<file path="src/rtl/axil_array_ctrl_if.sv">
// AXI-Lite slave channels plus the single-port array interface of axil_array_ctrl.
// The slave modport is the controller side; master is the bus/array side.
interface axil_array_ctrl_if #(
    parameter int ADDR_W = 9,
    parameter int DATA_W = 32,
    parameter int MEM_AW = 7
);
    logic [ADDR_W-1:0]   s_axi_awaddr;
    logic                s_axi_awvalid;
    logic                s_axi_awready;
    logic [DATA_W-1:0]   s_axi_wdata;
    logic [DATA_W/8-1:0] s_axi_wstrb;
    logic                s_axi_wvalid;
    logic                s_axi_wready;
    logic [1:0]          s_axi_bresp;
    logic                s_axi_bvalid;
    logic                s_axi_bready;
    logic [ADDR_W-1:0]   s_axi_araddr;
    logic                s_axi_arvalid;
    logic                s_axi_arready;
    logic [DATA_W-1:0]   s_axi_rdata;
    logic [1:0]          s_axi_rresp;
    logic                s_axi_rvalid;
    logic                s_axi_rready;
    logic                mem_en;
    logic                mem_we;
    logic [DATA_W/8-1:0] mem_be;
    logic [MEM_AW-1:0]   mem_addr;
    logic [DATA_W-1:0]   mem_wdata;
    logic [DATA_W-1:0]   mem_rdata;

    modport slave (
        input  s_axi_awaddr, s_axi_awvalid, s_axi_wdata, s_axi_wstrb, s_axi_wvalid,
        input  s_axi_bready, s_axi_araddr, s_axi_arvalid, s_axi_rready, mem_rdata,
        output s_axi_awready, s_axi_wready, s_axi_bresp, s_axi_bvalid,
        output s_axi_arready, s_axi_rdata, s_axi_rresp, s_axi_rvalid,
        output mem_en, mem_we, mem_be, mem_addr, mem_wdata
    );

    modport master (
        output s_axi_awaddr, s_axi_awvalid, s_axi_wdata, s_axi_wstrb, s_axi_wvalid,
        output s_axi_bready, s_axi_araddr, s_axi_arvalid, s_axi_rready, mem_rdata,
        input  s_axi_awready, s_axi_wready, s_axi_bresp, s_axi_bvalid,
        input  s_axi_arready, s_axi_rdata, s_axi_rresp, s_axi_rvalid,
        input  mem_en, mem_we, mem_be, mem_addr, mem_wdata
    );
endinterface

</file>
<file path="src/rtl/axil_array_ctrl.sv">
// AXI-Lite slave bridging to a one-cycle-latency word array, one transaction at a time.
// Write: bvalid 2 cycles after handshake; read: rvalid 3 cycles after; responses held until bready/rready.
module axil_array_ctrl #(
    parameter int ADDR_W = 9,
    parameter int DATA_W = 32,
    parameter int DEPTH  = 64,
    parameter int MEM_AW = 7
) (
    input  logic              s_axi_aclk,
    input  logic              s_axi_aresetn,
    axil_array_ctrl_if.slave  bus
);
    localparam int BE_W   = DATA_W / 8;
    localparam int WORD_W = ADDR_W - 2;

    localparam logic [2:0] IDLE    = 3'd0;
    localparam logic [2:0] WR_MEM  = 3'd1;
    localparam logic [2:0] WR_RESP = 3'd2;
    localparam logic [2:0] RD_MEM  = 3'd3;
    localparam logic [2:0] RD_CAP  = 3'd4;
    localparam logic [2:0] RD_RESP = 3'd5;

    localparam logic [1:0] RESP_OKAY   = 2'b00;
    localparam logic [1:0] RESP_SLVERR = 2'b10;

    logic [2:0]        state;
    logic              last_grant;   // 1 = write was granted last
    logic              oor_q;
    logic              wr_req, rd_req, grant_wr, grant_rd, idle_ok;
    logic              wr_hs, rd_hs;
    logic [WORD_W-1:0] aw_word, ar_word;
    logic              aw_oor, ar_oor;

    logic              bvalid_q, rvalid_q;
    logic [1:0]        bresp_q, rresp_q;
    logic [DATA_W-1:0] rdata_q;
    logic              mem_en_q, mem_we_q;
    logic [BE_W-1:0]   mem_be_q;
    logic [MEM_AW-1:0] mem_addr_q;
    logic [DATA_W-1:0] mem_wdata_q;

    // Byte-offset address bits carry no meaning for word accesses.
    logic unused_addr_lsb;
    assign unused_addr_lsb = ^{bus.s_axi_awaddr[1:0], bus.s_axi_araddr[1:0]};

    always_comb begin
        aw_word  = bus.s_axi_awaddr[ADDR_W-1:2];
        ar_word  = bus.s_axi_araddr[ADDR_W-1:2];
        aw_oor   = 32'(aw_word) >= 32'(DEPTH);
        ar_oor   = 32'(ar_word) >= 32'(DEPTH);
        wr_req   = bus.s_axi_awvalid && bus.s_axi_wvalid;
        rd_req   = bus.s_axi_arvalid;
        // Under contention the read wins unless it was granted last.
        grant_rd = rd_req && (!wr_req || last_grant);
        grant_wr = wr_req && !grant_rd;
        idle_ok  = (state == IDLE) && s_axi_aresetn;
        wr_hs    = idle_ok && grant_wr;
        rd_hs    = idle_ok && grant_rd;
    end

    assign bus.s_axi_awready = wr_hs;
    assign bus.s_axi_wready  = wr_hs;
    assign bus.s_axi_arready = rd_hs;
    assign bus.s_axi_bvalid  = bvalid_q;
    assign bus.s_axi_bresp   = bresp_q;
    assign bus.s_axi_rvalid  = rvalid_q;
    assign bus.s_axi_rresp   = rresp_q;
    assign bus.s_axi_rdata   = rdata_q;
    assign bus.mem_en        = mem_en_q;
    assign bus.mem_we        = mem_we_q;
    assign bus.mem_be        = mem_be_q;
    assign bus.mem_addr      = mem_addr_q;
    assign bus.mem_wdata     = mem_wdata_q;

    always_ff @(posedge s_axi_aclk or negedge s_axi_aresetn) begin
        if (!s_axi_aresetn) begin
            state       <= IDLE;
            last_grant  <= 1'b1;
            oor_q       <= 1'b0;
            bvalid_q    <= 1'b0;
            bresp_q     <= 2'b00;
            rvalid_q    <= 1'b0;
            rresp_q     <= 2'b00;
            rdata_q     <= '0;
            mem_en_q    <= 1'b0;
            mem_we_q    <= 1'b0;
            mem_be_q    <= '0;
            mem_addr_q  <= '0;
            mem_wdata_q <= '0;
        end else begin
            // The array is strobed for exactly one cycle per in-range access.
            mem_en_q <= 1'b0;
            mem_we_q <= 1'b0;
            case (state)
                IDLE: begin
                    if (wr_hs) begin
                        last_grant  <= 1'b1;
                        oor_q       <= aw_oor;
                        mem_en_q    <= !aw_oor;
                        mem_we_q    <= !aw_oor;
                        mem_be_q    <= bus.s_axi_wstrb;
                        mem_addr_q  <= MEM_AW'(aw_word);
                        mem_wdata_q <= bus.s_axi_wdata;
                        state       <= WR_MEM;
                    end else if (rd_hs) begin
                        last_grant  <= 1'b0;
                        oor_q       <= ar_oor;
                        mem_en_q    <= !ar_oor;
                        mem_addr_q  <= MEM_AW'(ar_word);
                        state       <= RD_MEM;
                    end
                end
                WR_MEM: begin
                    bvalid_q <= 1'b1;
                    bresp_q  <= oor_q ? RESP_SLVERR : RESP_OKAY;
                    state    <= WR_RESP;
                end
                WR_RESP: begin
                    if (bus.s_axi_bready) begin
                        bvalid_q <= 1'b0;
                        state    <= IDLE;
                    end
                end
                RD_MEM: state <= RD_CAP;
                RD_CAP: begin
                    rdata_q  <= oor_q ? '0 : bus.mem_rdata;
                    rresp_q  <= oor_q ? RESP_SLVERR : RESP_OKAY;
                    rvalid_q <= 1'b1;
                    state    <= RD_RESP;
                end
                RD_RESP: begin
                    if (bus.s_axi_rready) begin
                        rvalid_q <= 1'b0;
                        state    <= IDLE;
                    end
                end
                default: state <= IDLE;
            endcase
        end
    end
endmodule

</file>
<file path="src/flat_wrapper.sv">
// flat-port wrapper written by rule: the top's interface ports become plain ports
module axil_array_ctrl_flat 
#(
    parameter int ADDR_W = 9,
    parameter int DATA_W = 32,
    parameter int DEPTH  = 64,
    parameter int MEM_AW = 7
)
  (s_axi_aclk, s_axi_aresetn, bus_s_axi_awaddr, bus_s_axi_awvalid, bus_s_axi_wdata, bus_s_axi_wstrb, bus_s_axi_wvalid, bus_s_axi_bready, bus_s_axi_araddr, bus_s_axi_arvalid, bus_s_axi_rready, bus_mem_rdata, bus_s_axi_awready, bus_s_axi_wready, bus_s_axi_bresp, bus_s_axi_bvalid, bus_s_axi_arready, bus_s_axi_rdata, bus_s_axi_rresp, bus_s_axi_rvalid, bus_mem_en, bus_mem_we, bus_mem_be, bus_mem_addr, bus_mem_wdata);
  axil_array_ctrl_if #(.ADDR_W(ADDR_W), .DATA_W(DATA_W), .MEM_AW(MEM_AW)) bus_i ();
  input  logic s_axi_aclk;
  input  logic s_axi_aresetn;
  input wire logic [$bits(bus_i.s_axi_awaddr)-1:0] bus_s_axi_awaddr;
  input wire logic [$bits(bus_i.s_axi_awvalid)-1:0] bus_s_axi_awvalid;
  input wire logic [$bits(bus_i.s_axi_wdata)-1:0] bus_s_axi_wdata;
  input wire logic [$bits(bus_i.s_axi_wstrb)-1:0] bus_s_axi_wstrb;
  input wire logic [$bits(bus_i.s_axi_wvalid)-1:0] bus_s_axi_wvalid;
  input wire logic [$bits(bus_i.s_axi_bready)-1:0] bus_s_axi_bready;
  input wire logic [$bits(bus_i.s_axi_araddr)-1:0] bus_s_axi_araddr;
  input wire logic [$bits(bus_i.s_axi_arvalid)-1:0] bus_s_axi_arvalid;
  input wire logic [$bits(bus_i.s_axi_rready)-1:0] bus_s_axi_rready;
  input wire logic [$bits(bus_i.mem_rdata)-1:0] bus_mem_rdata;
  output wire logic [$bits(bus_i.s_axi_awready)-1:0] bus_s_axi_awready;
  output wire logic [$bits(bus_i.s_axi_wready)-1:0] bus_s_axi_wready;
  output wire logic [$bits(bus_i.s_axi_bresp)-1:0] bus_s_axi_bresp;
  output wire logic [$bits(bus_i.s_axi_bvalid)-1:0] bus_s_axi_bvalid;
  output wire logic [$bits(bus_i.s_axi_arready)-1:0] bus_s_axi_arready;
  output wire logic [$bits(bus_i.s_axi_rdata)-1:0] bus_s_axi_rdata;
  output wire logic [$bits(bus_i.s_axi_rresp)-1:0] bus_s_axi_rresp;
  output wire logic [$bits(bus_i.s_axi_rvalid)-1:0] bus_s_axi_rvalid;
  output wire logic [$bits(bus_i.mem_en)-1:0] bus_mem_en;
  output wire logic [$bits(bus_i.mem_we)-1:0] bus_mem_we;
  output wire logic [$bits(bus_i.mem_be)-1:0] bus_mem_be;
  output wire logic [$bits(bus_i.mem_addr)-1:0] bus_mem_addr;
  output wire logic [$bits(bus_i.mem_wdata)-1:0] bus_mem_wdata;
  assign bus_i.s_axi_awaddr = bus_s_axi_awaddr;
  assign bus_i.s_axi_awvalid = bus_s_axi_awvalid;
  assign bus_i.s_axi_wdata = bus_s_axi_wdata;
  assign bus_i.s_axi_wstrb = bus_s_axi_wstrb;
  assign bus_i.s_axi_wvalid = bus_s_axi_wvalid;
  assign bus_i.s_axi_bready = bus_s_axi_bready;
  assign bus_i.s_axi_araddr = bus_s_axi_araddr;
  assign bus_i.s_axi_arvalid = bus_s_axi_arvalid;
  assign bus_i.s_axi_rready = bus_s_axi_rready;
  assign bus_i.mem_rdata = bus_mem_rdata;
  assign bus_s_axi_awready = bus_i.s_axi_awready;
  assign bus_s_axi_wready = bus_i.s_axi_wready;
  assign bus_s_axi_bresp = bus_i.s_axi_bresp;
  assign bus_s_axi_bvalid = bus_i.s_axi_bvalid;
  assign bus_s_axi_arready = bus_i.s_axi_arready;
  assign bus_s_axi_rdata = bus_i.s_axi_rdata;
  assign bus_s_axi_rresp = bus_i.s_axi_rresp;
  assign bus_s_axi_rvalid = bus_i.s_axi_rvalid;
  assign bus_mem_en = bus_i.mem_en;
  assign bus_mem_we = bus_i.mem_we;
  assign bus_mem_be = bus_i.mem_be;
  assign bus_mem_addr = bus_i.mem_addr;
  assign bus_mem_wdata = bus_i.mem_wdata;
  axil_array_ctrl #(.ADDR_W(ADDR_W), .DATA_W(DATA_W), .DEPTH(DEPTH), .MEM_AW(MEM_AW)) u_core (.s_axi_aclk(s_axi_aclk), .s_axi_aresetn(s_axi_aresetn), .bus(bus_i));
endmodule
</file>
<file path="config.mk">
export PLATFORM = asap7
export DESIGN_NAME = axil_array_ctrl_flat
export DESIGN_NICKNAME = d
export VERILOG_FILES = /design/src/rtl/axil_array_ctrl_if.sv /design/src/rtl/axil_array_ctrl.sv /design/src/flat_wrapper.sv
export SDC_FILE = /design/constraint.sdc
export NUM_CORES = 1
export LEC_CHECK = 0
export BUFFER_PORTS_ARGS = -buffer_cell BUFx2_ASAP7_75t_R
export CELL_PAD_IN_SITES_DETAIL_PLACEMENT = 0
export CELL_PAD_IN_SITES_GLOBAL_PLACEMENT = 1
export CORE_MARGIN = 1
export CORE_UTILIZATION = 38
export CORNER = WC
export DETAILED_ROUTE_END_ITERATION = 6
export PLACE_DENSITY = 0.87
export SETUP_SLACK_MARGIN = 10.0
export SLEW_MARGIN = 30
export SYNTH_ARGS = -nofsm -noshare
export SYNTH_HDL_FRONTEND = slang
export SYNTH_SLANG_ARGS = --single-unit
</file>
<file path="constraint.sdc">
# times in ps, capacitances in fF
create_clock -name s_axi_aclk -period 479 [get_ports s_axi_aclk]
set_input_delay 23.95 -clock s_axi_aclk [delete_from_list [all_inputs] [get_ports s_axi_aclk]]
set_output_delay 23.95 -clock s_axi_aclk [all_outputs]
set_load 1 [all_outputs]
</file>
==> results of run 1 <==
## worst paths after layout
| path | startpoint | to | slack [ps] | depth (start not counted) |
|---|---|---|---|---|
| min reg2reg | u_core.bus.s_axi_bvalid | u_core.bus.s_axi_bvalid | 89 | 1 |
| max | u_core.state[1] | bus_s_axi_arready | 57 | 3 |
| min in group asynchronous | s_axi_aresetn | u_core.bus.mem_addr[6] | 17 | 4 |
| max in group asynchronous | s_axi_aresetn | u_core.bus.mem_be[3] | 369 | 5 |
| max reg2reg | u_core.state[1] | u_core.bus.mem_wdata[8] | 80 | 5 |
| min | bus_mem_rdata[16] | u_core.bus.s_axi_rdata[16] | 5 | 4 |
## repair_timing
action,CTS,global route
setup buffers,2,0
resized for setup,0,0
setup endpoints to repair,2,0
endpoints found under the hold margin,98,10
hold buffers,109,10
## state kept, by name, summed over array words and instances, names as in the netlist
name,flops
u_core.bus.s_axi_rresp,1
u_core.bus.mem_we,1
u_core.last_grant,1
u_core.bus.s_axi_bvalid,1
u_core.state,3
u_core.bus.mem_en,1
u_core.bus.mem_be,4
u_core.bus.s_axi_bresp,1
u_core.bus.mem_addr,7
u_core.bus.s_axi_rvalid,1
u_core.bus.s_axi_rdata,32
u_core.bus.mem_wdata,32
## final cells by class
type	count	area [um2]
clock buffers	13	1.52
tie cells	87	3.81
flip-flops and latches	85	32.2
clock inverters	1	0.0729
well taps	88	2.57
multi-input cells	183	16.8
fillers	704	59.4
inverters	89	3.92
repair buffers	302	22.8
## worst reg2reg max path, stage by stage (launching register included)
cell and delay [ps]:
DFFASRHQNx1 97, AND4x2 39, OA211x2 63, BUFx3 38, INVx3 65, OA21x2 70
## power by group through the flow
| stage | Combinational (mW) | Sequential [mW] | Clock [mW] |
|---|---|---|---|
| final | 0.327 | 0.290 | 0.0948 |
| after global routing | 0.346 | 0.294 | 0.102 |
| after CTS | 0.326 | 0.290 | 0.0969 |
| after detailed placement | 0.305 | 0.295 | 0 |
| after global placement | 0.301 | 0.294 | 0 |
| after floorplan | 0.198 | 0.293 | 0 |
## layout by cell type (no fill, tap or decap)
cell	n
BUFx3	2
OR3x1	5
OA21x2	8
BUFx4	10
AO21x1	71
INVx3	2
AO221x1	6
OA211x2	3
BUFx8	3
AOI22x1	1
NAND2x1	3
BUFx16f	2
AND4x2	1
NOR2x1	9
BUFx6f	2
AND3x1	33
TIEHIx1	85
AND2x2	38
OR2x2	2
DFFASRHQNx1	85
TIELOx1	2
INVx1	88
BUFx5	1
BUFx2	295
NAND3x1	1
OAI21x1	2
## kinds of logic after synthesis
logic type / count (synthesis) / share of synthesized area, %
other: 2 / 0.157
buffers and inverters: 117 / 12.0
AO/OA/AOI/OAI: 91 / 15.5
AND/OR/NAND/NOR: 92 / 14.6
flip-flops: 85 / 57.8
## per-stage QoR
stage / instance area, um2 / cells / power, mW / hold slack (ps) / util [%]
2_1_floorplan: 59.5 / 472 / 0.491 / -18.9 / -
5_1_grt: 83.6 / 848 / 0.742 / 0.0720 / 58.5
3_3_place_gp: 72.6 / 711 / 0.595 / 64.5 / 50.7
6_report: 83.6 / 848 / 0.712 / 4.67 / 58.5
3_5_place_dp: 73.2 / 713 / 0.600 / 65.3 / 51.2
4_1_cts: 82.9 / 838 / 0.713 / 0.218 / 58.0
## cells in the mapped netlist
cell type / number / area share (%)
INVx1: 88 / 6.9
DFFASRHQNx1: 85 / 58
AO21x1: 71 / 11
AND2x2: 38 / 6.0
AND3x1: 33 / 5.2
BUFx2: 17 / 2.2
NOR2x1: 9 / 1.4
OA21x2: 8 / 1.5
AO221x1: 6 / 1.6
BUFx6f: 6 / 1.6
OR3x1: 5 / 0.78
BUFx3: 3 / 0.47
NAND2x1: 3 / 0.47
OA211x2: 3 / 0.63
OAI21x1: 2 / 0.42
OR2x2: 2 / 0.31
AND4x2: 1 / 0.21
AOI22x1: 1 / 0.26
BUFx12f: 1 / 0.47
BUFx4f: 1 / 0.21
INVx3: 1 / 0.13
NAND3x1: 1 / 0.29
TIEHIx1: 1 / 0.078
TIELOx1: 1 / 0.078
## metal layers
| metal | GRT usage, % | routed length (um) |
|---|---|---|
| M6 | 0 | 0 |
| M2 | 19.4 | 511 |
| M3 | 15.5 | 599 |
| M5 | 3.23 | 65 |
| M4 | 4.67 | 230 |
| M7 | 0 | 0 |
==> impl_metrics.toml, run 1 <==
[critical_path]
cp-end-kind = "output port"
path_cells = "AND4x2, AND3x1, BUFx2"
crit_type = "reg -> out"
crit_required_ps = 455
cp_top_family = "simple AND/OR/NAND/NOR gates"
worst-path-max-fanout = 12
path_buf_inv = 1
cp_slowest_cell = "AND3x1"
critical-path-max-stage-delay_ps = 95
arrival_ps = 398
critPathLaunchType = "register"

[logic_synthesis]
ys.warnings.count = 1
avgSynthCellArea_um2 = 0.144
synth-seq-cells = 85
synth_cells = 387
syn_area_um2 = 55.8
yosysUniqueCellTypes = 24
ys_seq_area_share_pct = 57.8

[clock_network]
h-tree-depth = 3
clk_pin_slew_worst_paths_ps = 35
cts_tree = "done"
cts.sinks = 85
cts_inserted_buffers = 9
clockRootBuffer = "BUFx4"
insertion_delay_ps = 91
cts_buffer_depth = 2

[timing]
fmax_ghz = 2.37
period_needed_ps = 422
finalSetupViolations = 0
rsz0062_at_grt = "no"
skew_ps = 5.08
worst_pin_slew_ps = 186
hold_violations = 0
setup_tns_ps = 0
fin_ws_ps = 57.1
timing.slew.headroom_pct = 41.8
period_share_pct = 88.1
finalMaxSlewViolations = 0

[power_and_ir_drop]
leakage_nw = 864
power_frac_comb_pct = 46.0
p_seq_share_pct = 40.7
p_sw_share_pct = 32.8
internal_power_mw = 0.477
power_per_cell_area_nw_per_um2 = 8520
netSwitchingPower_mw = 0.234
pwr-share-clk_pct = 13.3
irDropWorstVdd_v = 0.00212

[place]
pre_cts_ws_ps = 55.4
dp_hpwl_um = 971
io_buffer_count = 172
place_congestion = 0.577

[floorplan]
die_x_um = 14.1
start_util_pct = 39.0
coreArea_um2 = 143
io-pin-count = 179
die-height_um = 14.1
dieArea_um2 = 199
std_cell_rows = 44

[drt]
wl_per_cell_um = 1.66
vias = 4848
antenna_left = 0
dr.pass1.iters = 4
wirelength_um = 1410
drt-vias-per-instance = 5.72
route.detailed.drc = 0
drt_iter0_markers = 118

[cells_and_area]
drive_gt1_share_pct = 48.6
final_nets = 850
area_delta_synth_final_pct = 50.0
n_antenna_cell = 0

[global_routing]
grt-ovfl-total = 0
grt_pass1_vias = 4540
grt_pass1_wl_um = 2190
grtUsageTotal_pct = 8.63
grt_max_degree = 39

[status]
status = "completed"

[job]
maxCapViolCount = 0

[hold_path]
worstHoldPathType = "in -> reg"
Power figures use the tool's default switching activity.
==> run 2: changes to the inputs <==
CELL_PAD_IN_SITES_DETAIL_PLACEMENT = unset   (was 0)
CELL_PAD_IN_SITES_GLOBAL_PLACEMENT = unset   (was 1)
CORE_UTILIZATION = 50   (was 38)
RECOVER_POWER = 25   (was unset)
==> run 2 against run 1 <==
  * Worst setup slack got worse by 12 ps
  * First-iteration DRC count decreased by 6.8%
  * Utilization increased by 22 points
  * Via count increased by 12%
  * Clock skew increased by 3.8 ps
  * Critical path type unchanged
  * Largest power group unchanged
  * Highest routed layer unchanged
==> impl_metrics.toml, run 2 (synthesized netlist as in run 1, its figures left out) <==
[power_and_ir_drop]
power_per_cell_area_nw_per_um2 = 8310
power_frac_comb_pct = 46.8
netSwitchingPower_mw = 0.247
leakage_nw = 900
internal_power_mw = 0.474
pwr-share-clk_pct = 12.5
p_sw_share_pct = 34.2
p_seq_share_pct = 40.7
irDropWorstVdd_v = 0.00415

[critical_path]
arrival_ps = 410
rrSetupSlack_ps = 45
crit_required_ps = 455
reg2reg_from = "u_core.state[2]"
worst-path-max-fanout = 12
rr_worst_depth = 6
path_cells = "AND4x2, AND3x1, BUFx2"
critical-path-max-stage-delay_ps = 99
timing.rr.end = "u_core.bus.mem_wdata[8]"
crit_type = "reg -> out"
path_buf_inv = 1
cp_slowest_cell = "DFFASRHQNx1"
critPathLaunchType = "register"
cp-end-kind = "output port"
cp_top_family = "simple AND/OR/NAND/NOR gates"

[hold_path]
hp-start = "bus_s_axi_rready"
hold-path-endpoint = "u_core.state[0]"
hold_depth = 5
worstHoldPathType = "in -> reg"

[cells_and_area]
drive_gt1_share_pct = 52.2
final_cell_mix = "BUFx2 (365), INVx1 (88), DFFASRHQNx1 (85), TIEHIx1 (85), AO21x1 (71)"
stdcell_count = 894
final_util_pct = 80.3
area_delta_synth_final_pct = 55.6
mostFrequentLayoutCell = "BUFx2"
n_antenna_cell = 0
register_area_um2 = 32.2
multi_input_area_um2 = 16.8
fillers = 397
final_nets = 906

[job]
maxCapViolCount = 0

[timing]
fmax_ghz = 2.30
skew_ps = 8.90
timing.slew.headroom_pct = 30.5
period_share_pct = 90.7
period_needed_ps = 434
hold_violations = 0
fin_ws_ps = 44.7
finalMaxSlewViolations = 0
rsz0062_at_grt = "no"
worst_pin_slew_ps = 222
finalSetupViolations = 0
setup_tns_ps = 0

[drt]
antenna_left = 0
dr.pass1.iters = 4
vias = 5410
drt_iter0_markers = 110
wl_per_cell_um = 1.83
drt-vias-per-instance = 6.05
wirelength_um = 1640
route.detailed.drc = 0

[floorplan]
dieArea_um2 = 158
die-height_um = 12.6
start_util_pct = 51.6
std_cell_rows = 38
coreArea_um2 = 108
die_x_um = 12.6
io-pin-count = 179

[clock_network]
clk_pin_slew_worst_paths_ps = 55
insertion_delay_ps = 98
h-tree-depth = 3
cts_inserted_buffers = 9
cts.sinks = 85
cts_tree = "done"
clockRootBuffer = "BUFx2"
cts-resized-gates = 0
cts_buffer_depth = 2

[global_routing]
grt-ovfl-total = 0
grt_pass1_vias = 5042
grt_max_degree = 39
grtUsageTotal_pct = 12.1
grt_pass1_wl_um = 2500

[place]
pre_cts_ws_ps = 65.2
io_buffer_count = 172
dp_hpwl_um = 943
place_congestion = 0.560
placed_cells = 701

[status]
status = "completed"
==> run 2: area by class of cell <==
| class | instances | area share (%) |
|---|---|---|
| Tap cell | 76 | 2.55 |
| Clock inverter | 2 | 0.202 |
| Timing Repair Buffer | 358 | 30.3 |
| Multi-Input combinational cell | 183 | 19.3 |
| Tie cell | 87 | 4.39 |
| Inverter | 89 | 4.52 |
| Clock buffer | 14 | 1.56 |
| Sequential cell | 85 | 37.1 |
==> run 2: what timing repair did <==
item | in CTS | in global routing
hold endpoints to repair | 103 | 25
endpoints found under the setup margin | 2 | 0
setup buffers | 2 | 0
hold buffers | 146 | 29
==> run 2: power by group through the flow <==
stage	registers [mW]	logic (mW)	clock network, mW
after global routing	0.297	0.355	0.0957
final	0.294	0.338	0.0900
after floorplan	0.293	0.198	0
after detailed placement	0.297	0.303	0
after CTS	0.292	0.327	0.0907
after global placement	0.296	0.297	0
==> run 2: routing by layer <==
metal	track usage, %	up-vias	wire length [um]
M7	0	-	0
M6	0	0	0
M5	3.94	0	74
M2	25.8	2796	499
M3	25.0	568	828
M4	4.73	88	233
M1	-	1958	-
==> run 2: worst reg2reg max path, stage by stage (launching register included) <==
cell,delay (ps)
DFFASRHQNx1,105
AND4x2,41
OA211x2,62
BUFx2,40
INVx3,67
OA21x2,64
BUFx2,28
==> run 2: worst max-delay path by stage <==
stage / startpoint / to / slack, ps / cells after the start
after floorplan: u_core.state[1] / u_core.bus.mem_addr[6] / 94 / 6
after CTS: u_core.state[2] / bus_s_axi_arready / 46 / 3
after detailed placement: u_core.state[2] / u_core.bus.mem_addr[6] / 65 / 4
after global placement: u_core.state[2] / u_core.bus.mem_addr[6] / 72 / 4
final: u_core.state[2] / bus_s_axi_arready / 45 / 3
after global routing: u_core.state[1] / bus_s_axi_arready / 23 / 3
==> run 2: per-stage QoR <==
| step | area (um2) | total power [mW] | hold WS, ps |
|---|---|---|---|
| floorplan | 59.5 | 0.491 | -18.9 |
| global placement | 72.2 | 0.593 | 64.5 |
| detailed placement | 72.9 | 0.600 | 64.3 |
| CTS | 85.2 | 0.710 | -32.5 |
| global route | 86.8 | 0.748 | -0.188 |
| finish | 86.8 | 0.721 | 7.42 |
==> run 3: changes to the inputs <==
CORE_UTILIZATION = 45   (was 50)
PLACE_DENSITY = 0.83   (was 0.87)
clock period = 350 ps   (was 479 ps; I/O delays follow)
==> run 3 against run 2 <==
  * The flow now finishes with violations (negative setup slack)
  * Count of clock-buffer cells in the layout is the same
  * Via count rose by 2.5%
  * Flip-flop and latch count unchanged
  * First-iteration DRC count grew 0.91%
  * Critical path type unchanged
  * Non-clock buffer count is 14 higher
  * Routed wire length rose by 6.5%
  * Clock power grew 61%
  * Largest power group unchanged
  * Global-route usage is 0.28 points lower
  * Sequential power up 36%
  * Cell count rose by 2.0%
  * Combinational power is 47% higher
==> impl_metrics.toml, run 3 (synthesized netlist as in run 1, its figures left out) <==
[status]
status = "finished with violations"
violations = "negative setup slack"

[global_routing]
grt-ovfl-total = 0
grt_pass1_wl_um = 2660
grt_pass1_vias = 5317
grtUsageTotal_pct = 11.8
grt_max_degree = 34

[job]
maxCapViolCount = 0

[critical_path]
cp-end-kind = "output port"
rrSetupSlack_ps = -29
worst-path-max-fanout = 2
crit_required_ps = 333
crit_type = "reg -> out"
arrival_ps = 372
critPathLaunchType = "register"

[floorplan]
die_x_um = 13.1
io-pin-count = 179
coreArea_um2 = 120
die-height_um = 13.1
start_util_pct = 46.6
dieArea_um2 = 172
std_cell_rows = 40

[power_and_ir_drop]
leakage_nw = 1140
power_per_cell_area_nw_per_um2 = 11200
irDropWorstVdd_v = 0.00679

[drt]
wl_m3_um = 880
antenna_left = 0
wirelength_m2_um = 535
wl_per_cell_um = 1.91
route.m4.wl_um = 242
dr.pass1.iters = 4
vias = 5546
route.detailed.drc = 0
drt-vias-per-instance = 6.08
wirelength_um = 1740
drt_iter0_markers = 111

[timing]
skew_ps = 6.14
fmax_ghz = 2.57
period_share_pct = 111
hold_violations = 0
finalSetupViolations = 42
finalMaxSlewViolations = 0
timing.slew.headroom_pct = 38.1
rsz0062_at_grt = "yes"
period_needed_ps = 390
fin_ws_ps = -39.8
worst_pin_slew_ps = 198
fin_hold_ws_ps = 4.15
setup_tns_ps = -492

[place]
dpl_cell_area_um2 = 74.2
pre_cts_ws_ps = -8.78
io_buffer_count = 172
dp_hpwl_um = 975
place_congestion = 0.544

[cells_and_area]
postLayoutCellArea_um2 = 93.2
final_cell_mix = "BUFx2 (346), INVx1 (88), DFFASRHQNx1 (85), TIEHIx1 (85), AO21x1 (71)"
multi_input_area_um2 = 18.9
final_util_pct = 78.0
n_antenna_cell = 0
fillers = 403
final_nets = 920
register_area_um2 = 32.2
drive_gt1_share_pct = 53.2
area_delta_synth_final_pct = 67.2
mostFrequentLayoutCell = "BUFx2"

[clock_network]
cts_inserted_buffers = 9
insertion_delay_ps = 91
cts_buffer_depth = 2
cts_tree = "done"
clockRootBuffer = "BUFx4"
clk_pin_slew_worst_paths_ps = 36
h-tree-depth = 3
cts.sinks = 85

[hold_path]
worstHoldPathType = "in -> reg"
-- run 3: cell count changes in the layout (fill, tap and decap cells not counted), sizes merged --
cell and delta:
BUF +14
-- run 3: layer usage --
layer  part of all wire, %  track usage (%)
M2                      31             23.8
M3                      51             25.1
M4                      14             4.81
M5                     4.8             4.12
M6                       0                0
M7                       0                0
-- run 3: critical path, cell delays in order, from the launching register on --
cell	delay, ps
DFFASRHQNx1	95
AND4x2	58
BUFx3	29
AND3x1	42
BUFx3	34
BUFx6f	24
-- run 3: report_power, final --
group          internal [mW]  switching, mW  total [mW]
Combinational          0.255          0.240       0.496
Clock                 0.0739         0.0707       0.145
Sequential             0.361         0.0377       0.399
Total                  0.690          0.349        1.04
-- run 3: worst paths after layout --
| kind | start | endpoint | cells past startpoint |
|---|---|---|---|
| worst min register to register | u_core.bus.s_axi_bvalid | u_core.bus.s_axi_bvalid | 1 |
| worst max-delay path | u_core.state[0] | bus_s_axi_arready | 5 |
| max in group asynchronous | s_axi_aresetn | u_core.bus.s_axi_rdata[23] | 5 |
| worst max register to register | u_core.state[0] | u_core.bus.mem_addr[2] | 7 |
| worst min-delay path | bus_s_axi_wdata[30] | u_core.bus.mem_wdata[30] | 4 |
| min in group asynchronous | s_axi_aresetn | u_core.bus.s_axi_rvalid | 4 |
-- run 3: repair_timing --
item                                   CTS  global route
gates resized for setup                 78            14
gates cloned                             4             1
setup buffers                            6             4
hold buffers                           149            18
pin swaps                               29            23
setup endpoints to repair               78            81
endpoints found under the hold margin  103            15
-- run 3: through the flow --
stage               power, mW  instances
CTS                      1.02        892
floorplan               0.672        472
global route             1.08        912
finish                   1.04        912
global placement        0.821        715
detailed placement      0.829        717
-- run 3: cell type report --
cell class	instances	area share, %
tie	87	4.08
multi-input combinational	183	20.3
sequential	85	34.6
timing repair buffer	372	32.2
clock buffer	14	1.88
inverter	89	4.33
tap	80	2.50
clock inverter	2	0.156
